### src/rtl/bus_arbiter.sv
// Round-robin arbiter for the shared 8-bit internal bus. Registered one-hot
// tri-state driver enables, a turnaround gap after every release, and a MAX_HOLD revoke.
module bus_arbiter #(
    parameter int N_REQ       = 4,
    parameter int MAX_HOLD    = 16,
    parameter int TURN_CYCLES = 1
) (
    input  logic                     clk,
    input  logic                     rst_n,
    input  logic [N_REQ-1:0]         req,
    output logic [N_REQ-1:0]         grant,
    output logic [N_REQ-1:0]         bus_en,
    output logic [$clog2(N_REQ)-1:0] owner_id,
    output logic                     busy,
    output logic                     timeout
);

    localparam int IDW = $clog2(N_REQ);
    localparam int HW  = $clog2(MAX_HOLD);
    localparam int TW  = (TURN_CYCLES > 1) ? $clog2(TURN_CYCLES) : 1;

    localparam logic [HW-1:0]  HOLD_LAST = HW'(MAX_HOLD - 1);
    localparam logic [TW-1:0]  TURN_LAST = TW'(TURN_CYCLES - 1);
    localparam logic [IDW-1:0] LAST_ID   = IDW'(N_REQ - 1);
    localparam logic [IDW:0]   N_WIDE    = (IDW+1)'(N_REQ);

    typedef enum logic [1:0] {
        IDLE  = 2'd0,
        GRANT = 2'd1,
        TURN  = 2'd2
    } state_t;

    state_t           state_q,   state_d;
    logic [N_REQ-1:0] grant_q,   grant_d;
    logic [IDW-1:0]   owner_q,   owner_d;
    logic             busy_q,    busy_d;
    logic             timeout_q, timeout_d;
    logic [IDW-1:0]   ptr_q,     ptr_d;
    logic [HW-1:0]    hold_q,    hold_d;
    logic [TW-1:0]    turn_q,    turn_d;

    logic             any_req;
    logic [IDW-1:0]   winner;

    // Circular first-set search starting at the priority pointer.
    always_comb begin
        logic [IDW:0] idx;
        idx     = '0;
        any_req = 1'b0;
        winner  = ptr_q;
        for (int i = 0; i < N_REQ; i++) begin
            idx = {1'b0, ptr_q} + (IDW+1)'(i);
            if (idx >= N_WIDE) begin
                idx = idx - N_WIDE;
            end
            if (!any_req && req[idx[IDW-1:0]]) begin
                any_req = 1'b1;
                winner  = idx[IDW-1:0];
            end
        end
    end

    always_comb begin
        state_d   = state_q;
        grant_d   = grant_q;
        owner_d   = owner_q;
        busy_d    = busy_q;
        timeout_d = 1'b0;
        ptr_d     = ptr_q;
        hold_d    = hold_q;
        turn_d    = turn_q;

        unique case (state_q)
            IDLE: begin
                if (any_req) begin
                    grant_d         = '0;
                    grant_d[winner] = 1'b1;
                    owner_d         = winner;
                    busy_d          = 1'b1;
                    hold_d          = '0;
                    state_d         = GRANT;
                end
            end

            GRANT: begin
                // A release on the revoke cycle wins, so timeout only fires if req is still held.
                if (!req[owner_q] || (hold_q == HOLD_LAST)) begin
                    grant_d   = '0;
                    busy_d    = 1'b0;
                    ptr_d     = (owner_q == LAST_ID) ? '0 : owner_q + IDW'(1);
                    turn_d    = '0;
                    state_d   = TURN;
                    timeout_d = req[owner_q];
                end else begin
                    hold_d = hold_q + HW'(1);
                end
            end

            TURN: begin
                if (turn_q == TURN_LAST) begin
                    state_d = IDLE;
                end else begin
                    turn_d = turn_q + TW'(1);
                end
            end

            default: begin
                state_d = IDLE;
            end
        endcase
    end

    always_ff @(posedge clk) begin
        if (!rst_n) begin
            state_q   <= IDLE;
            grant_q   <= '0;
            owner_q   <= '0;
            busy_q    <= 1'b0;
            timeout_q <= 1'b0;
            ptr_q     <= '0;
            hold_q    <= '0;
            turn_q    <= '0;
        end else begin
            state_q   <= state_d;
            grant_q   <= grant_d;
            owner_q   <= owner_d;
            busy_q    <= busy_d;
            timeout_q <= timeout_d;
            ptr_q     <= ptr_d;
            hold_q    <= hold_d;
            turn_q    <= turn_d;
        end
    end

    assign grant    = grant_q;
    assign bus_en   = grant_q;
    assign owner_id = owner_q;
    assign busy     = busy_q;
    assign timeout  = timeout_q;

    // Two enabled drivers would short the shared bus.
    a_onehot_en: assert property (@(posedge clk) disable iff (!rst_n) $countones(bus_en) <= 1);
    a_no_timeout_busy: assert property (@(posedge clk) disable iff (!rst_n) !(timeout && busy));

endmodule

### config.mk
export PLATFORM = ihp-sg13g2
export DESIGN_NAME = bus_arbiter
export DESIGN_NICKNAME = d
export VERILOG_FILES = /design/src/rtl/bus_arbiter.sv
export SDC_FILE = /design/constraint.sdc
export NUM_CORES = 1
export LEC_CHECK = 0
export ABC_CLOCK_PERIOD_IN_PS = 900
export CORE_MARGIN = 22
export CORE_UTILIZATION = 35
export CTS_CLUSTER_DIAMETER = 100
export DETAILED_ROUTE_END_ITERATION = 10
export DONT_BUFFER_PORTS = 1
export HOLD_SLACK_MARGIN = 0.05
export PLACE_DENSITY = 0.58
export SYNTH_ARGS = -nofsm -noshare
export SYNTH_HDL_FRONTEND = slang
export SYNTH_SLANG_ARGS = --single-unit
### constraint.sdc
create_clock -name clk -period 0.9 [get_ports clk]
set_input_delay 0.18 -clock clk [delete_from_list [all_inputs] [get_ports clk]]
set_output_delay 0.18 -clock clk [all_outputs]
set_load 0.005 [all_outputs]
==> report_table.html, run 1 <==
<table>
<tr><th>Metric</th><th>Value</th></tr>
<tr><th colspan="2">Run status</th></tr>
<tr><td>Run status</td><td>finished with violations</td></tr>
<tr><td>Violated checks</td><td>setup timing</td></tr>
<tr><th colspan="2">Clock network</th></tr>
<tr><td>Clock-pin slew on the worst setup and hold paths</td><td>0.05 ns</td></tr>
<tr><td>H-tree lvl count</td><td>2</td></tr>
<tr><td>Clock tree from TritonCTS</td><td>built</td></tr>
<tr><td>TritonCTS Buffers</td><td>5</td></tr>
<tr><td>Sinks on Clock Net</td><td>16</td></tr>
<tr><td>Source-to-sink clock delay at the later pin of the worst-skew pair</td><td>0.19 ns</td></tr>
<tr><td>Root buffer cell</td><td>sg13g2_buf_2</td></tr>
<tr><td>Post-CTS Hold Buffers</td><td>0</td></tr>
<tr><td>Clock tree buffer depth</td><td>2</td></tr>
<tr><th colspan="2">Floorplanning</th></tr>
<tr><td>IO Pins</td><td>18</td></tr>
<tr><td>CORE AREA</td><td>between 4000 and 5000 um2</td></tr>
<tr><td>DIE AREA</td><td>around 12,000 um2</td></tr>
<tr><td>Die X-Extent</td><td>between 100 and 150 um</td></tr>
<tr><td>Starting density of the core</td><td>between 30 and 40%</td></tr>
<tr><td>Row cnt</td><td>17</td></tr>
<tr><td>Die Y-Extent</td><td>~110 um</td></tr>
<tr><td>Tap cell count</td><td>0</td></tr>
<tr><th colspan="2">Place</th></tr>
<tr><td>Post-DP HPWL</td><td>slightly above 2000 um</td></tr>
<tr><td>Cell total after placement</td><td>approximately 120</td></tr>
<tr><td>Count of input and output buffers</td><td>0</td></tr>
<tr><td>Routability Congestion</td><td>0.513</td></tr>
<tr><th colspan="2">GRT</th></tr>
<tr><td>Global-route wire length before repair</td><td>a little under 5000 um</td></tr>
<tr><td>Global route overflow</td><td>0</td></tr>
<tr><td>Via count of the first global-routing pass</td><td>821</td></tr>
<tr><td>Metal3 usage in global routing</td><td>~5.3%</td></tr>
<tr><td>GRT Max-Usage Layer</td><td>Metal2</td></tr>
<tr><td>Global routing usage on Metal4</td><td>0%</td></tr>
<tr><td>GR Util All Layers</td><td>under 10%</td></tr>
<tr><td>Number of antenna violations at the first check in global routing</td><td>0</td></tr>
<tr><td>Maximum number of pins on one net before global-route repair</td><td>17</td></tr>
<tr><td>GRT Metal2 Usage</td><td>around a tenth</td></tr>
<tr><th colspan="2">Detailed routing</th></tr>
<tr><td>Post-DR wirelength/cell</td><td>around 20 um</td></tr>
<tr><td>Overall via count from detail_route</td><td>between 700 and 800</td></tr>
<tr><td>DRC violation count after routing</td><td>0</td></tr>
<tr><td>DRT Wirelength</td><td>2910 um</td></tr>
<tr><td>Detail Route Antenna Nets</td><td>0</td></tr>
<tr><td>DRT Pass-1 Iters</td><td>2</td></tr>
<tr><td>DRC violation total after the first TritonRoute iteration</td><td>60</td></tr>
<tr><td>Vias per Instance</td><td>between 5 and 6</td></tr>
<tr><th colspan="2">Worst setup path</th></tr>
<tr><td>Length in cells of the worst reg-to-reg path</td><td>6</td></tr>
<tr><td>Highest fanout seen on the critical path</td><td>5</td></tr>
<tr><td>Beginning of the worst register-to-register path</td><td>owner_id[0]$_SDFFE_PN0P_</td></tr>
<tr><td>Largest stage delay on the critical path</td><td>between 0.2 and 0.3 ns</td></tr>
<tr><td>Data arrival time of the critical path</td><td>1.05 ns</td></tr>
<tr><td>Slowest stage cell, crit path</td><td>sg13g2_mux4_1</td></tr>
<tr><td>Critical path startpoint category</td><td>flop</td></tr>
<tr><td>Cell Chain, Critical Path</td><td>mux4_1 &gt; buf_1 &gt; inv_2 &gt; a21oi_2 &gt; nand4_1 &gt; a21oi_1</td></tr>
<tr><td>Type of the setup path with the least slack</td><td>flop to flop</td></tr>
<tr><td>Setup crit end kind</td><td>flop</td></tr>
<tr><td>Critical path required time</td><td>0.96 ns</td></tr>
<tr><td>Worst Setup SP</td><td>owner_id[0]$_SDFFE_PN0P_</td></tr>
<tr><th colspan="2">Finish</th></tr>
<tr><td>Area added between synthesis and finish</td><td>25.4%</td></tr>
<tr><td>Cell Count, Final, Fillers Out</td><td>between 100 and 150</td></tr>
<tr><td>Antenna diode count</td><td>0</td></tr>
<tr><td>Post-layout nets</td><td>about 150</td></tr>
<tr><td>Final core area utilization</td><td>46.1%</td></tr>
<tr><td>Proportion of layout cells with a drive suffix above 1</td><td>20.4%</td></tr>
<tr><th colspan="2">Pwr</th></tr>
<tr><td>Combinational share of power</td><td>approximately 15%</td></tr>
<tr><td>Total internal power</td><td>around 1300 uW</td></tr>
<tr><td>Flop pwr share</td><td>between 60% and 70%</td></tr>
<tr><td>Power density over the cells</td><td>804 nW/um2</td></tr>
<tr><td>Switching pwr</td><td>slightly above 300 uW</td></tr>
<tr><td>Share of total power in the clock network</td><td>19.4%</td></tr>
<tr><td>Switching share of total power</td><td>19.3%</td></tr>
<tr><td>Leakage Power</td><td>around 0.15 uW</td></tr>
<tr><td>Peak supply drop</td><td>slightly above 4000 uV</td></tr>
<tr><td>Overall power</td><td>about 1600 uW</td></tr>
<tr><th colspan="2">Timing</th></tr>
<tr><td>Number of max-fanout violations in the final report</td><td>0</td></tr>
<tr><td>Post-layout worst setup margin</td><td>-0.0902 ns</td></tr>
<tr><td>Max-slew violation total from the final report</td><td>0</td></tr>
<tr><td>Pin slew with the least headroom to its limit</td><td>about 0.24 ns</td></tr>
<tr><td>Setup repair after global routing missed its margin</td><td>true</td></tr>
<tr><td>Upper clock frequency limit</td><td>1010 MHz</td></tr>
<tr><td>Worst slew margin</td><td>between 90 and 100%</td></tr>
<tr><td>Final hold viol count</td><td>0</td></tr>
<tr><td>Min cycle time layout</td><td>0.990 ns</td></tr>
<tr><td>Fraction of the cycle the final worst path needs</td><td>110%</td></tr>
<tr><td>Post-route clock skew</td><td>0.00355 ns</td></tr>
<tr><td>Final Setup Violations</td><td>13</td></tr>
<tr><th colspan="2">Synthesis</th></tr>
<tr><td>Post-synth top cells</td><td>sg13g2_dfrbpq_1 (16), sg13g2_a21oi_1 (9), sg13g2_nand2_1 (9), sg13g2_o21ai_1 (9), sg13g2_and2_1 (7)</td></tr>
<tr><td>Most numerous cell in the Yosys netlist</td><td>sg13g2_dfrbpq_1</td></tr>
<tr><td>Number of unique standard cell types used by synthesis</td><td>26</td></tr>
<tr><td>Post-synth design cell area</td><td>1580 um2</td></tr>
<tr><td>YS warnings</td><td>1</td></tr>
<tr><td>Cells taking the most area after synthesis</td><td>sg13g2_dfrbpq_1 (50%), sg13g2_a21oi_1 (5.2%), sg13g2_o21ai_1 (5.2%)</td></tr>
<tr><td>Synthesized netlist cell count</td><td>just under 100</td></tr>
<tr><td>Primary FF master, synth</td><td>sg13g2_dfrbpq_1</td></tr>
<tr><td>Cell accounting for the most synthesized area</td><td>sg13g2_dfrbpq_1</td></tr>
<tr><td>Area share of the largest cell type after synthesis</td><td>49.7%</td></tr>
<tr><td>Seq cells post-synth</td><td>16</td></tr>
<tr><td>Syn avg cell area</td><td>~16 um2</td></tr>
<tr><td>Sequential-to-total area share from yosys stat</td><td>around 50%</td></tr>
<tr><th colspan="2">Flow run</th></tr>
<tr><td>Count of maximum capacitance violations</td><td>0</td></tr>
<tr><th colspan="2">Min path</th></tr>
<tr><td>Number of cells on the worst hold path</td><td>1</td></tr>
<tr><td>Worst Min Path Start</td><td>rst_n</td></tr>
<tr><td>Worst min-delay path class</td><td>input port to flop</td></tr>
</table>
power by group through the flow:
stage	Clock (uW)	Sequential [uW]	Combinational, uW
global route	348	1050	265
CTS	318	1050	222
finish	309	1050	235
floorplan	0	1060	145
detailed placement	0	1060	194
global placement	0	1060	193
kinds of logic after synthesis:
group | synth area share [%]
AOI/OAI and AO/OA | 15.5
buffers and inverters | 4.37
DFF | 49.7
and+or+nand+nor | 23.4
muxes | 4.72
other | 0.460
xor gates and xnor gates | 1.84
final timing paths:
kind,end,slack [ns]
worst max-delay path,hold_q[3]$_SDFFE_PN0P_,-0.09
worst min-delay path,owner_id[1]$_SDFFE_PN0P_,0.08
worst max register to register,hold_q[3]$_SDFFE_PN0P_,-0.09
worst min register to register,hold_q[3]$_SDFFE_PN0P_,0.32
layout by cell type (no fill, tap or decap), types with 2 or more instances in the layout:
master / synthesis / layout
sg13g2_a21o_1: 3 / 3
sg13g2_a21oi_1: 9 / 3
sg13g2_a21oi_2: 2 / 8
sg13g2_and2_1: 7 / 5
sg13g2_and2_2: 0 / 2
sg13g2_buf_1: 5 / 24
sg13g2_buf_2: 0 / 10
sg13g2_dfrbpq_1: 16 / 14
sg13g2_dfrbpq_2: 0 / 2
sg13g2_inv_1: 6 / 5
sg13g2_mux2_1: 2 / 2
sg13g2_nand2_1: 9 / 7
sg13g2_nand2_2: 0 / 2
sg13g2_nand2b_1: 3 / 3
sg13g2_nand3_1: 2 / 2
sg13g2_nand4_1: 3 / 3
sg13g2_nor2_1: 5 / 4
sg13g2_nor2b_1: 3 / 2
sg13g2_nor3_2: 1 / 2
sg13g2_o21ai_1: 9 / 9
sg13g2_or2_1: 3 / 3
sg13g2_tiehi: 1 / 16
registers in the layout, indices dropped and copies added (netlist names):
| name | cells |
|---|---|
| bus_en | 4 |
| timeout | 1 |
| owner_id | 2 |
| busy | 1 |
| ptr_q | 2 |
| state_q | 2 |
| hold_q | 4 |
critical path, delay by kind of cell, from the launching register on:
kind                   cells  cell delay, ns
multiplexers               1            0.25
flip-flops                 1            0.19
AO/OA/AOI/OAI              2            0.18
buffers and inverters      2            0.13
AND/OR/NAND/NOR            1            0.12
per-layer routing:
metal	wire [um]	vias to the layer above
Metal5	0	-
Metal4	54	0
Metal3	1170	14
Metal2	1690	328
Metal1	-	414
area by class of cell:
| cell class | count | area [um2] |
|---|---|---|
| clock buffers | 8 | 67.1 |
| repair buffers | 26 | 198 |
| fillers | 269 | 2310 |
| inverters | 6 | 34.5 |
| flip-flops and latches | 16 | 787 |
| tie cells | 16 | 116 |
| multi-input cells | 70 | 775 |
repair_timing:
action	4_1_cts	5_1_grt
resized for setup	5	9
pin swaps	7	9
setup buffers	9	2
endpoints found under the setup margin	16	15
metrics by stage:
| step | cell area (um2) | TNS (ns) | worst slack [ns] | hold slack, ns |
|---|---|---|---|---|
| after floorplan | 1700 | -0.182 | -0.0492 | 0.267 |
| after global placement | 1780 | -0.563 | -0.0728 | 0.275 |
| after detailed placement | 1780 | -0.607 | -0.0738 | 0.276 |
| after CTS | 1930 | -0.669 | -0.0828 | 0.0729 |
| after global routing | 1980 | -1.74 | -0.156 | 0.0665 |
| final | 1980 | -0.735 | -0.0902 | 0.0769 |
(Power assumes the default switching activity.)
==> run 2, diff against run 1 <==
CORE_AREA = 22 22 85 88   (was unset)
CORE_MARGIN = unset   (was 22)
CORE_UTILIZATION = unset   (was 35)
DIE_AREA = 0 0 107 110   (was unset)
PLACE_DENSITY = 0.65   (was 0.58)
RECOVER_POWER = 50   (was unset)
==> run 2 against run 1 <==
- the flow still finishes with violations (setup timing)
- non-clock buffer count rose by 6
- clock power rose by 2%
- worst setup slack got worse by 0.015 ns
- sequential power barely moved
- total power rose by 0.41%
- cell count rose by 4.2%
- wire length barely moved
- combinational power barely moved
- core utilization rose by 3.5 points
- first-iteration DRC count fell by 55%
- via count rose by 2.9%
- critical endpoint is now bus_en[2]$_SDFFE_PN0P_
- largest power group unchanged
==> report_table.html, run 2 (synthesis gave the netlist of run 1 again) <==
<table>
<tr><th>Metric</th><th>Value</th></tr>
<tr><th colspan="2">Detailed routing</th></tr>
<tr><td>Post-DR wirelength/cell</td><td>~20 um</td></tr>
<tr><td>Highest metal used</td><td>Metal4</td></tr>
<tr><td>Metal4 layer wire length in the routed design</td><td>68 um</td></tr>
<tr><td>Metal2 wire length</td><td>about 1800 um</td></tr>
<tr><td>DRC violation total after the first TritonRoute iteration</td><td>27</td></tr>
<tr><td>Vias per Instance</td><td>between 5 and 6</td></tr>
<tr><td>DRC violation count after routing</td><td>0</td></tr>
<tr><td>DRT Wirelength</td><td>roughly 2900 um</td></tr>
<tr><td>Detail Route Antenna Nets</td><td>0</td></tr>
<tr><td>Wire length on Metal3</td><td>between 1000 and 1500 um</td></tr>
<tr><td>Overall via count from detail_route</td><td>approximately 780</td></tr>
<tr><td>DRT Pass-1 Iters</td><td>4</td></tr>
<tr><th colspan="2">Pwr</th></tr>
<tr><td>Total internal power</td><td>1280 uW</td></tr>
<tr><td>Share of total power in the clock network</td><td>~20%</td></tr>
<tr><td>Peak supply drop</td><td>5590 uV</td></tr>
<tr><td>Combinational share of power</td><td>about 15%</td></tr>
<tr><td>Switching share of total power</td><td>roughly a fifth</td></tr>
<tr><td>Flop pwr share</td><td>between 60 and 70%</td></tr>
<tr><td>Leakage Power</td><td>about 0.13 uW</td></tr>
<tr><td>Power density over the cells</td><td>795 nW/um2</td></tr>
<tr><td>Switching pwr</td><td>313 uW</td></tr>
<tr><td>Overall power</td><td>~1600 uW</td></tr>
<tr><th colspan="2">Place</th></tr>
<tr><td>Count of input and output buffers</td><td>0</td></tr>
<tr><td>Post-DP HPWL</td><td>around 2100 um</td></tr>
<tr><td>Routability Congestion</td><td>0.473</td></tr>
<tr><td>Cell total after placement</td><td>roughly 130</td></tr>
<tr><th colspan="2">Floorplanning</th></tr>
<tr><td>Die Y-Extent</td><td>between 100 and 150 um</td></tr>
<tr><td>IO Pins</td><td>18</td></tr>
<tr><td>DIE AREA</td><td>roughly 12,000 um2</td></tr>
<tr><td>CORE AREA</td><td>just over 4000 um2</td></tr>
<tr><td>Row cnt</td><td>17</td></tr>
<tr><td>Die X-Extent</td><td>between 100 and 150 um</td></tr>
<tr><td>Starting density of the core</td><td>roughly two fifths</td></tr>
<tr><td>Tap cell count</td><td>0</td></tr>
<tr><th colspan="2">Clock network</th></tr>
<tr><td>Clock tree buffer depth</td><td>2</td></tr>
<tr><td>Clock tree from TritonCTS</td><td>built</td></tr>
<tr><td>H-tree lvl count</td><td>2</td></tr>
<tr><td>Clock-pin slew on the worst setup and hold paths</td><td>around 0.060 ns</td></tr>
<tr><td>TritonCTS Buffers</td><td>5</td></tr>
<tr><td>Root buffer cell</td><td>sg13g2_buf_2</td></tr>
<tr><td>Source-to-sink clock delay at the later pin of the worst-skew pair</td><td>between 0.15 and 0.2 ns</td></tr>
<tr><td>Post-CTS Hold Buffers</td><td>0</td></tr>
<tr><td>Sinks on Clock Net</td><td>16</td></tr>
<tr><th colspan="2">Timing</th></tr>
<tr><td>Post-route clock skew</td><td>0.00440 ns</td></tr>
<tr><td>Min cycle time layout</td><td>around 1 ns</td></tr>
<tr><td>Fraction of the cycle the final worst path needs</td><td>112%</td></tr>
<tr><td>Upper clock frequency limit</td><td>roughly 990 MHz</td></tr>
<tr><td>Pin slew with the least headroom to its limit</td><td>0.225 ns</td></tr>
<tr><td>Setup repair after global routing missed its margin</td><td>true</td></tr>
<tr><td>Final Setup Violations</td><td>12</td></tr>
<tr><td>Max-slew violation total from the final report</td><td>0</td></tr>
<tr><td>Number of max-fanout violations in the final report</td><td>0</td></tr>
<tr><td>Worst slew margin</td><td>91.0%</td></tr>
<tr><td>Final hold viol count</td><td>0</td></tr>
<tr><td>Post-layout worst setup margin</td><td>-0.105 ns</td></tr>
<tr><th colspan="2">Run status</th></tr>
<tr><td>Violated checks</td><td>setup timing</td></tr>
<tr><td>Run status</td><td>finished with violations</td></tr>
<tr><th colspan="2">Worst setup path</th></tr>
<tr><td>Worst Setup SP</td><td>owner_id[0]$_SDFFE_PN0P_</td></tr>
<tr><td>Type of the setup path with the least slack</td><td>flop to flop</td></tr>
<tr><td>Largest stage delay on the critical path</td><td>~0.28 ns</td></tr>
<tr><td>Crit path max-delay family</td><td>multiplexers</td></tr>
<tr><td>Setup crit end kind</td><td>flop</td></tr>
<tr><td>Beginning of the worst register-to-register path</td><td>owner_id[0]$_SDFFE_PN0P_</td></tr>
<tr><td>Critical path startpoint category</td><td>flop</td></tr>
<tr><td>Length in cells of the worst reg-to-reg path</td><td>5</td></tr>
<tr><td>Crit. path cell count</td><td>5</td></tr>
<tr><td>Critical path required time</td><td>~0.96 ns</td></tr>
<tr><td>Slowest stage cell, crit path</td><td>sg13g2_mux4_1</td></tr>
<tr><td>Highest fanout seen on the critical path</td><td>5</td></tr>
<tr><td>Capturing instance or port of the critical path</td><td>bus_en[2]$_SDFFE_PN0P_</td></tr>
<tr><td>Data arrival time of the critical path</td><td>~1.1 ns</td></tr>
<tr><td>Cell Chain, Critical Path</td><td>mux4_1 &gt; and2_2 &gt; a21oi_2 &gt; nand3b_1 &gt; o21ai_1</td></tr>
<tr><td>Register-to-register setup slack</td><td>-0.11 ns</td></tr>
<tr><td>Crit path buffers/inverters</td><td>0</td></tr>
<tr><td>Endpoint of the lowest-slack register-to-register path</td><td>bus_en[2]$_SDFFE_PN0P_</td></tr>
<tr><th colspan="2">GRT</th></tr>
<tr><td>GR Util All Layers</td><td>3.80%</td></tr>
<tr><td>Via count of the first global-routing pass</td><td>776</td></tr>
<tr><td>Number of antenna violations at the first check in global routing</td><td>0</td></tr>
<tr><td>Maximum number of pins on one net before global-route repair</td><td>17</td></tr>
<tr><td>Global-route wire length before repair</td><td>roughly 4800 um</td></tr>
<tr><td>Global route overflow</td><td>0</td></tr>
<tr><th colspan="2">Min path</th></tr>
<tr><td>Worst min-delay path class</td><td>input port to flop</td></tr>
<tr><th colspan="2">Flow run</th></tr>
<tr><td>Count of maximum capacitance violations</td><td>0</td></tr>
<tr><th colspan="2">Finish</th></tr>
<tr><td>Post-layout nets</td><td>between 150 and 200</td></tr>
<tr><td>Most common cell after layout, fill and taps aside</td><td>sg13g2_buf_1</td></tr>
<tr><td>Cell Count, Final, Fillers Out</td><td>148</td></tr>
<tr><td>Area added between synthesis and finish</td><td>27.3%</td></tr>
<tr><td>Most frequent cells in the layout</td><td>sg13g2_buf_1 (31), sg13g2_tiehi (16), sg13g2_dfrbpq_1 (13), sg13g2_o21ai_1 (9), sg13g2_buf_2 (9)</td></tr>
<tr><td>Antenna diode count</td><td>0</td></tr>
<tr><td>Proportion of layout cells with a drive suffix above 1</td><td>between 10% and 20%</td></tr>
</table>
-- run 2: what timing repair did --
action                                  CTS  global route
setup buffers                             5             9
cloned                                    0             0
gates resized for setup                   7             4
pin swaps                                14            10
endpoints found under the setup margin   14            16
endpoints found under the hold margin     0             0
-- run 2: power by group through the flow --
stage	clock network, uW	registers (uW)	logic [uW]
6_report	314	1050	234
5_1_grt	353	1050	264
4_1_cts	326	1050	219
3_5_place_dp	0	1060	199
3_3_place_gp	0	1060	196
2_1_floorplan	0	1060	145
-- run 2: final cells by class --
| class | count | area [um2] |
|---|---|---|
| Timing Repair Buffer | 32 | 240 |
| Clock buffer | 8 | 67.1 |
| Inverter | 6 | 34.5 |
| Sequential cell | 16 | 789 |
| Multi-Input combinational cell | 70 | 760 |
| Tie cell | 16 | 116 |
| Fill cell | 256 | 2030 |
-- run 2: worst register-to-register path: stages (launching register included) --
cell and delay (ns):
sg13g2_dfrbpq_2 0.21, sg13g2_mux4_1 0.28, sg13g2_and2_2 0.12, sg13g2_a21oi_2 0.12
sg13g2_nand3b_1 0.11, sg13g2_o21ai_1 0.06
-- run 2: how the worst min path moves through the flow --
stage,from,endpoint,slack (ns),cells past startpoint
final,rst_n,state_q[0]$_SDFFE_PN0P_,0.08,2
after global placement,rst_n,owner_id[1]$_SDFFE_PN0P_,0.28,1
after detailed placement,rst_n,state_q[0]$_SDFFE_PN0P_,0.28,2
after global routing,rst_n,owner_id[1]$_SDFFE_PN0P_,0.07,1
after floorplan,hold_q[3]$_SDFFE_PN0P_,hold_q[3]$_SDFFE_PN0P_,0.27,2
after CTS,rst_n,state_q[0]$_SDFFE_PN0P_,0.07,2
-- run 2: stage by stage --
| step | setup WS (ns) | util [%] | TNS [ns] | hold slack, ns | cell area [um2] |
|---|---|---|---|---|---|
| floorplan | -0.0492 | - | -0.182 | 0.267 | 1700 |
| global placement | -0.102 | 44.9 | -0.606 | 0.281 | 1810 |
| detailed placement | -0.0796 | 44.9 | -0.569 | 0.279 | 1810 |
| CTS | -0.0979 | 48.2 | -0.781 | 0.0738 | 1950 |
| global route | -0.152 | 49.7 | -1.81 | 0.0690 | 2010 |
| finish | -0.105 | 49.7 | -0.929 | 0.0799 | 2010 |
-- run 2: per-layer routing --
metal   track usage [%]  vias to the layer above
Metal4                0                        0
Metal5                0                        -
Metal2             10.7                      336
Metal3             5.10                       15
Metal1                -                      427
==> run 3, diff against run 2 <==
PLACE_DENSITY = 0.7   (was 0.65)
==> run 3 against run 2 <==
- the flow still finishes with violations (setup timing)
- clock skew is 0.0012 ns lower
- clock-buffer cell count is 1 lower
- largest cell class unchanged
- cell area is 3.5% lower
- total power is 0.69% lower
- largest power group unchanged
- die area stayed put
- maximum frequency is 0.45% lower
- sequential power hardly changed
- global-route usage is 0.33 points higher
- combinational power hardly changed
- critical path depth is 1 higher
==> report_table.html, run 3 (synthesis gave the netlist of run 1 again) <==
<table>
<tr><th>Metric</th><th>Value</th></tr>
<tr><th colspan="2">Run status</th></tr>
<tr><td>Run status</td><td>finished with violations</td></tr>
<tr><td>Violated checks</td><td>setup timing</td></tr>
<tr><th colspan="2">Clock network</th></tr>
<tr><td>Source-to-sink clock delay at the later pin of the worst-skew pair</td><td>0.19 ns</td></tr>
<tr><td>TritonCTS Buffers</td><td>5</td></tr>
<tr><td>Root buffer cell</td><td>sg13g2_buf_2</td></tr>
<tr><td>Clock tree buffer depth</td><td>2</td></tr>
<tr><td>Sinks on Clock Net</td><td>16</td></tr>
<tr><td>Clock tree from TritonCTS</td><td>built</td></tr>
<tr><td>H-tree lvl count</td><td>2</td></tr>
<tr><td>Clock-pin slew on the worst setup and hold paths</td><td>roughly 0.050 ns</td></tr>
<tr><th colspan="2">Timing</th></tr>
<tr><td>Fraction of the cycle the final worst path needs</td><td>112%</td></tr>
<tr><td>Setup repair after global routing missed its margin</td><td>true</td></tr>
<tr><td>Max-slew violation total from the final report</td><td>0</td></tr>
<tr><td>Minimum hold slack</td><td>roughly 0.076 ns</td></tr>
<tr><td>Post-route clock skew</td><td>roughly 0.0032 ns</td></tr>
<tr><td>Worst slew margin</td><td>about 90%</td></tr>
<tr><td>Pin slew with the least headroom to its limit</td><td>roughly 0.24 ns</td></tr>
<tr><td>Upper clock frequency limit</td><td>about 990 MHz</td></tr>
<tr><td>Final Setup Violations</td><td>14</td></tr>
<tr><td>Post-layout worst setup margin</td><td>-0.110 ns</td></tr>
<tr><td>Number of max-fanout violations in the final report</td><td>0</td></tr>
<tr><td>Final hold viol count</td><td>0</td></tr>
<tr><td>Final total negative setup slack</td><td>-0.858 ns</td></tr>
<tr><td>Min cycle time layout</td><td>1.01 ns</td></tr>
<tr><th colspan="2">Detailed routing</th></tr>
<tr><td>Detail Route Antenna Nets</td><td>0</td></tr>
<tr><td>Overall via count from detail_route</td><td>800</td></tr>
<tr><td>Post-DR wirelength/cell</td><td>around 23 um</td></tr>
<tr><td>DRT Pass-1 Iters</td><td>4</td></tr>
<tr><td>DRT Wirelength</td><td>between 3000 and 4000 um</td></tr>
<tr><td>Vias per Instance</td><td>roughly 5.8</td></tr>
<tr><td>DRC violation count after routing</td><td>0</td></tr>
<tr><td>DRC violation total after the first TritonRoute iteration</td><td>59</td></tr>
<tr><th colspan="2">Floorplanning</th></tr>
<tr><td>Starting density of the core</td><td>between 30% and 40%</td></tr>
<tr><td>Die X-Extent</td><td>~110 um</td></tr>
<tr><td>IO Pins</td><td>18</td></tr>
<tr><td>Tap cell count</td><td>0</td></tr>
<tr><td>DIE AREA</td><td>between 10,000 and 15,000 um2</td></tr>
<tr><td>Die Y-Extent</td><td>between 100 and 150 um</td></tr>
<tr><td>CORE AREA</td><td>a little over 4000 um2</td></tr>
<tr><td>Row cnt</td><td>17</td></tr>
<tr><th colspan="2">Pwr</th></tr>
<tr><td>Peak supply drop</td><td>roughly 6000 uV</td></tr>
<tr><td>Overall power</td><td>~1600 uW</td></tr>
<tr><td>Power density over the cells</td><td>819 nW/um2</td></tr>
<tr><td>Leakage Power</td><td>0.133 uW</td></tr>
<tr><th colspan="2">GRT</th></tr>
<tr><td>Global route overflow</td><td>0</td></tr>
<tr><td>Number of antenna violations at the first check in global routing</td><td>0</td></tr>
<tr><td>Via count of the first global-routing pass</td><td>approximately 790</td></tr>
<tr><td>Global routing usage on Metal4</td><td>less than 1%</td></tr>
<tr><td>GRT Metal2 Usage</td><td>between 10 and 15%</td></tr>
<tr><td>Metal3 usage in global routing</td><td>5.45%</td></tr>
<tr><td>GR Util All Layers</td><td>under 10%</td></tr>
<tr><td>Global-route wire length before repair</td><td>5020 um</td></tr>
<tr><td>GRT Max-Usage Layer</td><td>Metal2</td></tr>
<tr><td>Maximum number of pins on one net before global-route repair</td><td>17</td></tr>
<tr><th colspan="2">Worst setup path</th></tr>
<tr><td>Critical path required time</td><td>roughly 0.97 ns</td></tr>
<tr><td>Data arrival time of the critical path</td><td>1.08 ns</td></tr>
<tr><td>Critical path startpoint category</td><td>flop</td></tr>
<tr><td>Highest fanout seen on the critical path</td><td>5</td></tr>
<tr><td>Setup crit end kind</td><td>flop</td></tr>
<tr><td>Type of the setup path with the least slack</td><td>flop to flop</td></tr>
<tr><th colspan="2">Finish</th></tr>
<tr><td>Most common cell after layout, fill and taps aside</td><td>sg13g2_buf_1</td></tr>
<tr><td>Layout Cell Area excl Fill</td><td>between 1500 and 2000 um2</td></tr>
<tr><td>Antenna diode count</td><td>0</td></tr>
<tr><td>Most frequent cells in the layout</td><td>sg13g2_buf_1 (23), sg13g2_tiehi (16), sg13g2_dfrbpq_1 (13), sg13g2_o21ai_1 (9), sg13g2_buf_2 (8)</td></tr>
<tr><td>Post-layout nets</td><td>~150</td></tr>
<tr><td>Filler Cells Inserted</td><td>265</td></tr>
<tr><td>Proportion of layout cells with a drive suffix above 1</td><td>between 10% and 20%</td></tr>
<tr><td>Cell Count, Final, Fillers Out</td><td>139</td></tr>
<tr><td>Area used by sequential logic in the layout</td><td>roughly 800 um2</td></tr>
<tr><td>Area added between synthesis and finish</td><td>22.8%</td></tr>
<tr><td>Area of the multi-input gates</td><td>between 700 and 800 um2</td></tr>
<tr><th colspan="2">Flow run</th></tr>
<tr><td>Count of maximum capacitance violations</td><td>0</td></tr>
<tr><th colspan="2">Place</th></tr>
<tr><td>Routability Congestion</td><td>0.483</td></tr>
<tr><td>Count of input and output buffers</td><td>0</td></tr>
<tr><td>Total cell area at the placement stage</td><td>between 1500 and 2000 um2</td></tr>
<tr><td>Post-DP HPWL</td><td>2270 um</td></tr>
<tr><td>Cell total after placement</td><td>between 100 and 150</td></tr>
<tr><th colspan="2">Min path</th></tr>
<tr><td>Worst min-delay path class</td><td>input port to flop</td></tr>
</table>
==> run 3: layer usage <==
layer	up-vias	wire length, um
Metal5	-	0
Metal4	0	131
Metal3	16	1190
Metal2	372	1870
Metal1	412	-
==> run 3: what timing repair did <==
item | 4_1_cts | 5_1_grt
pin swaps | 9 | 8
resized for setup | 9 | 1
endpoints found under the hold margin | 0 | 0
hold buffers | 0 | 0
setup buffers | 5 | 3
setup endpoints to repair | 15 | 16
==> run 3: cell type report <==
| class | instances | share of cell area, % |
|---|---|---|
| timing repair buffer | 24 | 9.28 |
| inverter | 6 | 1.78 |
| clock buffer | 7 | 3.09 |
| sequential | 16 | 40.8 |
| tie | 16 | 6.00 |
| multi-input combinational | 70 | 39.1 |
==> run 3: worst paths after layout <==
path | slack (ns) | from | depth (start not counted) | to
setup / recovery | -0.11 | owner_id[0]$_SDFFE_PN0P_ | 6 | ptr_q[0]$_SDFFE_PN0P_
hold / removal | 0.08 | rst_n | 1 | owner_id[0]$_SDFFE_PN0P_
setup reg to reg | -0.11 | owner_id[0]$_SDFFE_PN0P_ | 6 | ptr_q[0]$_SDFFE_PN0P_
hold reg to reg | 0.32 | busy$_SDFFE_PN0P_ | 2 | busy$_SDFFE_PN0P_
==> run 3: report_power, final <==
| group | switching [uW] | internal, uW |
|---|---|---|
| Combinational | 125 | 112 |
| Clock | 163 | 135 |
| Sequential | 28.5 | 1020 |
| Total | 317 | 1270 |
==> run 3: stage by stage <==
step                      util [%]  setup slack, ns
after detailed placement      44.1          -0.0883
after floorplan                  -          -0.0492
after CTS                     47.3          -0.0777
after global placement        44.1          -0.0463
after global routing          47.9           -0.153
final                         47.9           -0.110
==> run 3: critical path, cell delays in order, from the launching register on <==
cell and delay, ns:
sg13g2_dfrbpq_2 0.20, sg13g2_mux4_1 0.26, sg13g2_buf_2 0.10, sg13g2_a21oi_2 0.12
sg13g2_nor2_1 0.06, sg13g2_a21oi_1 0.07, sg13g2_and2_1 0.09
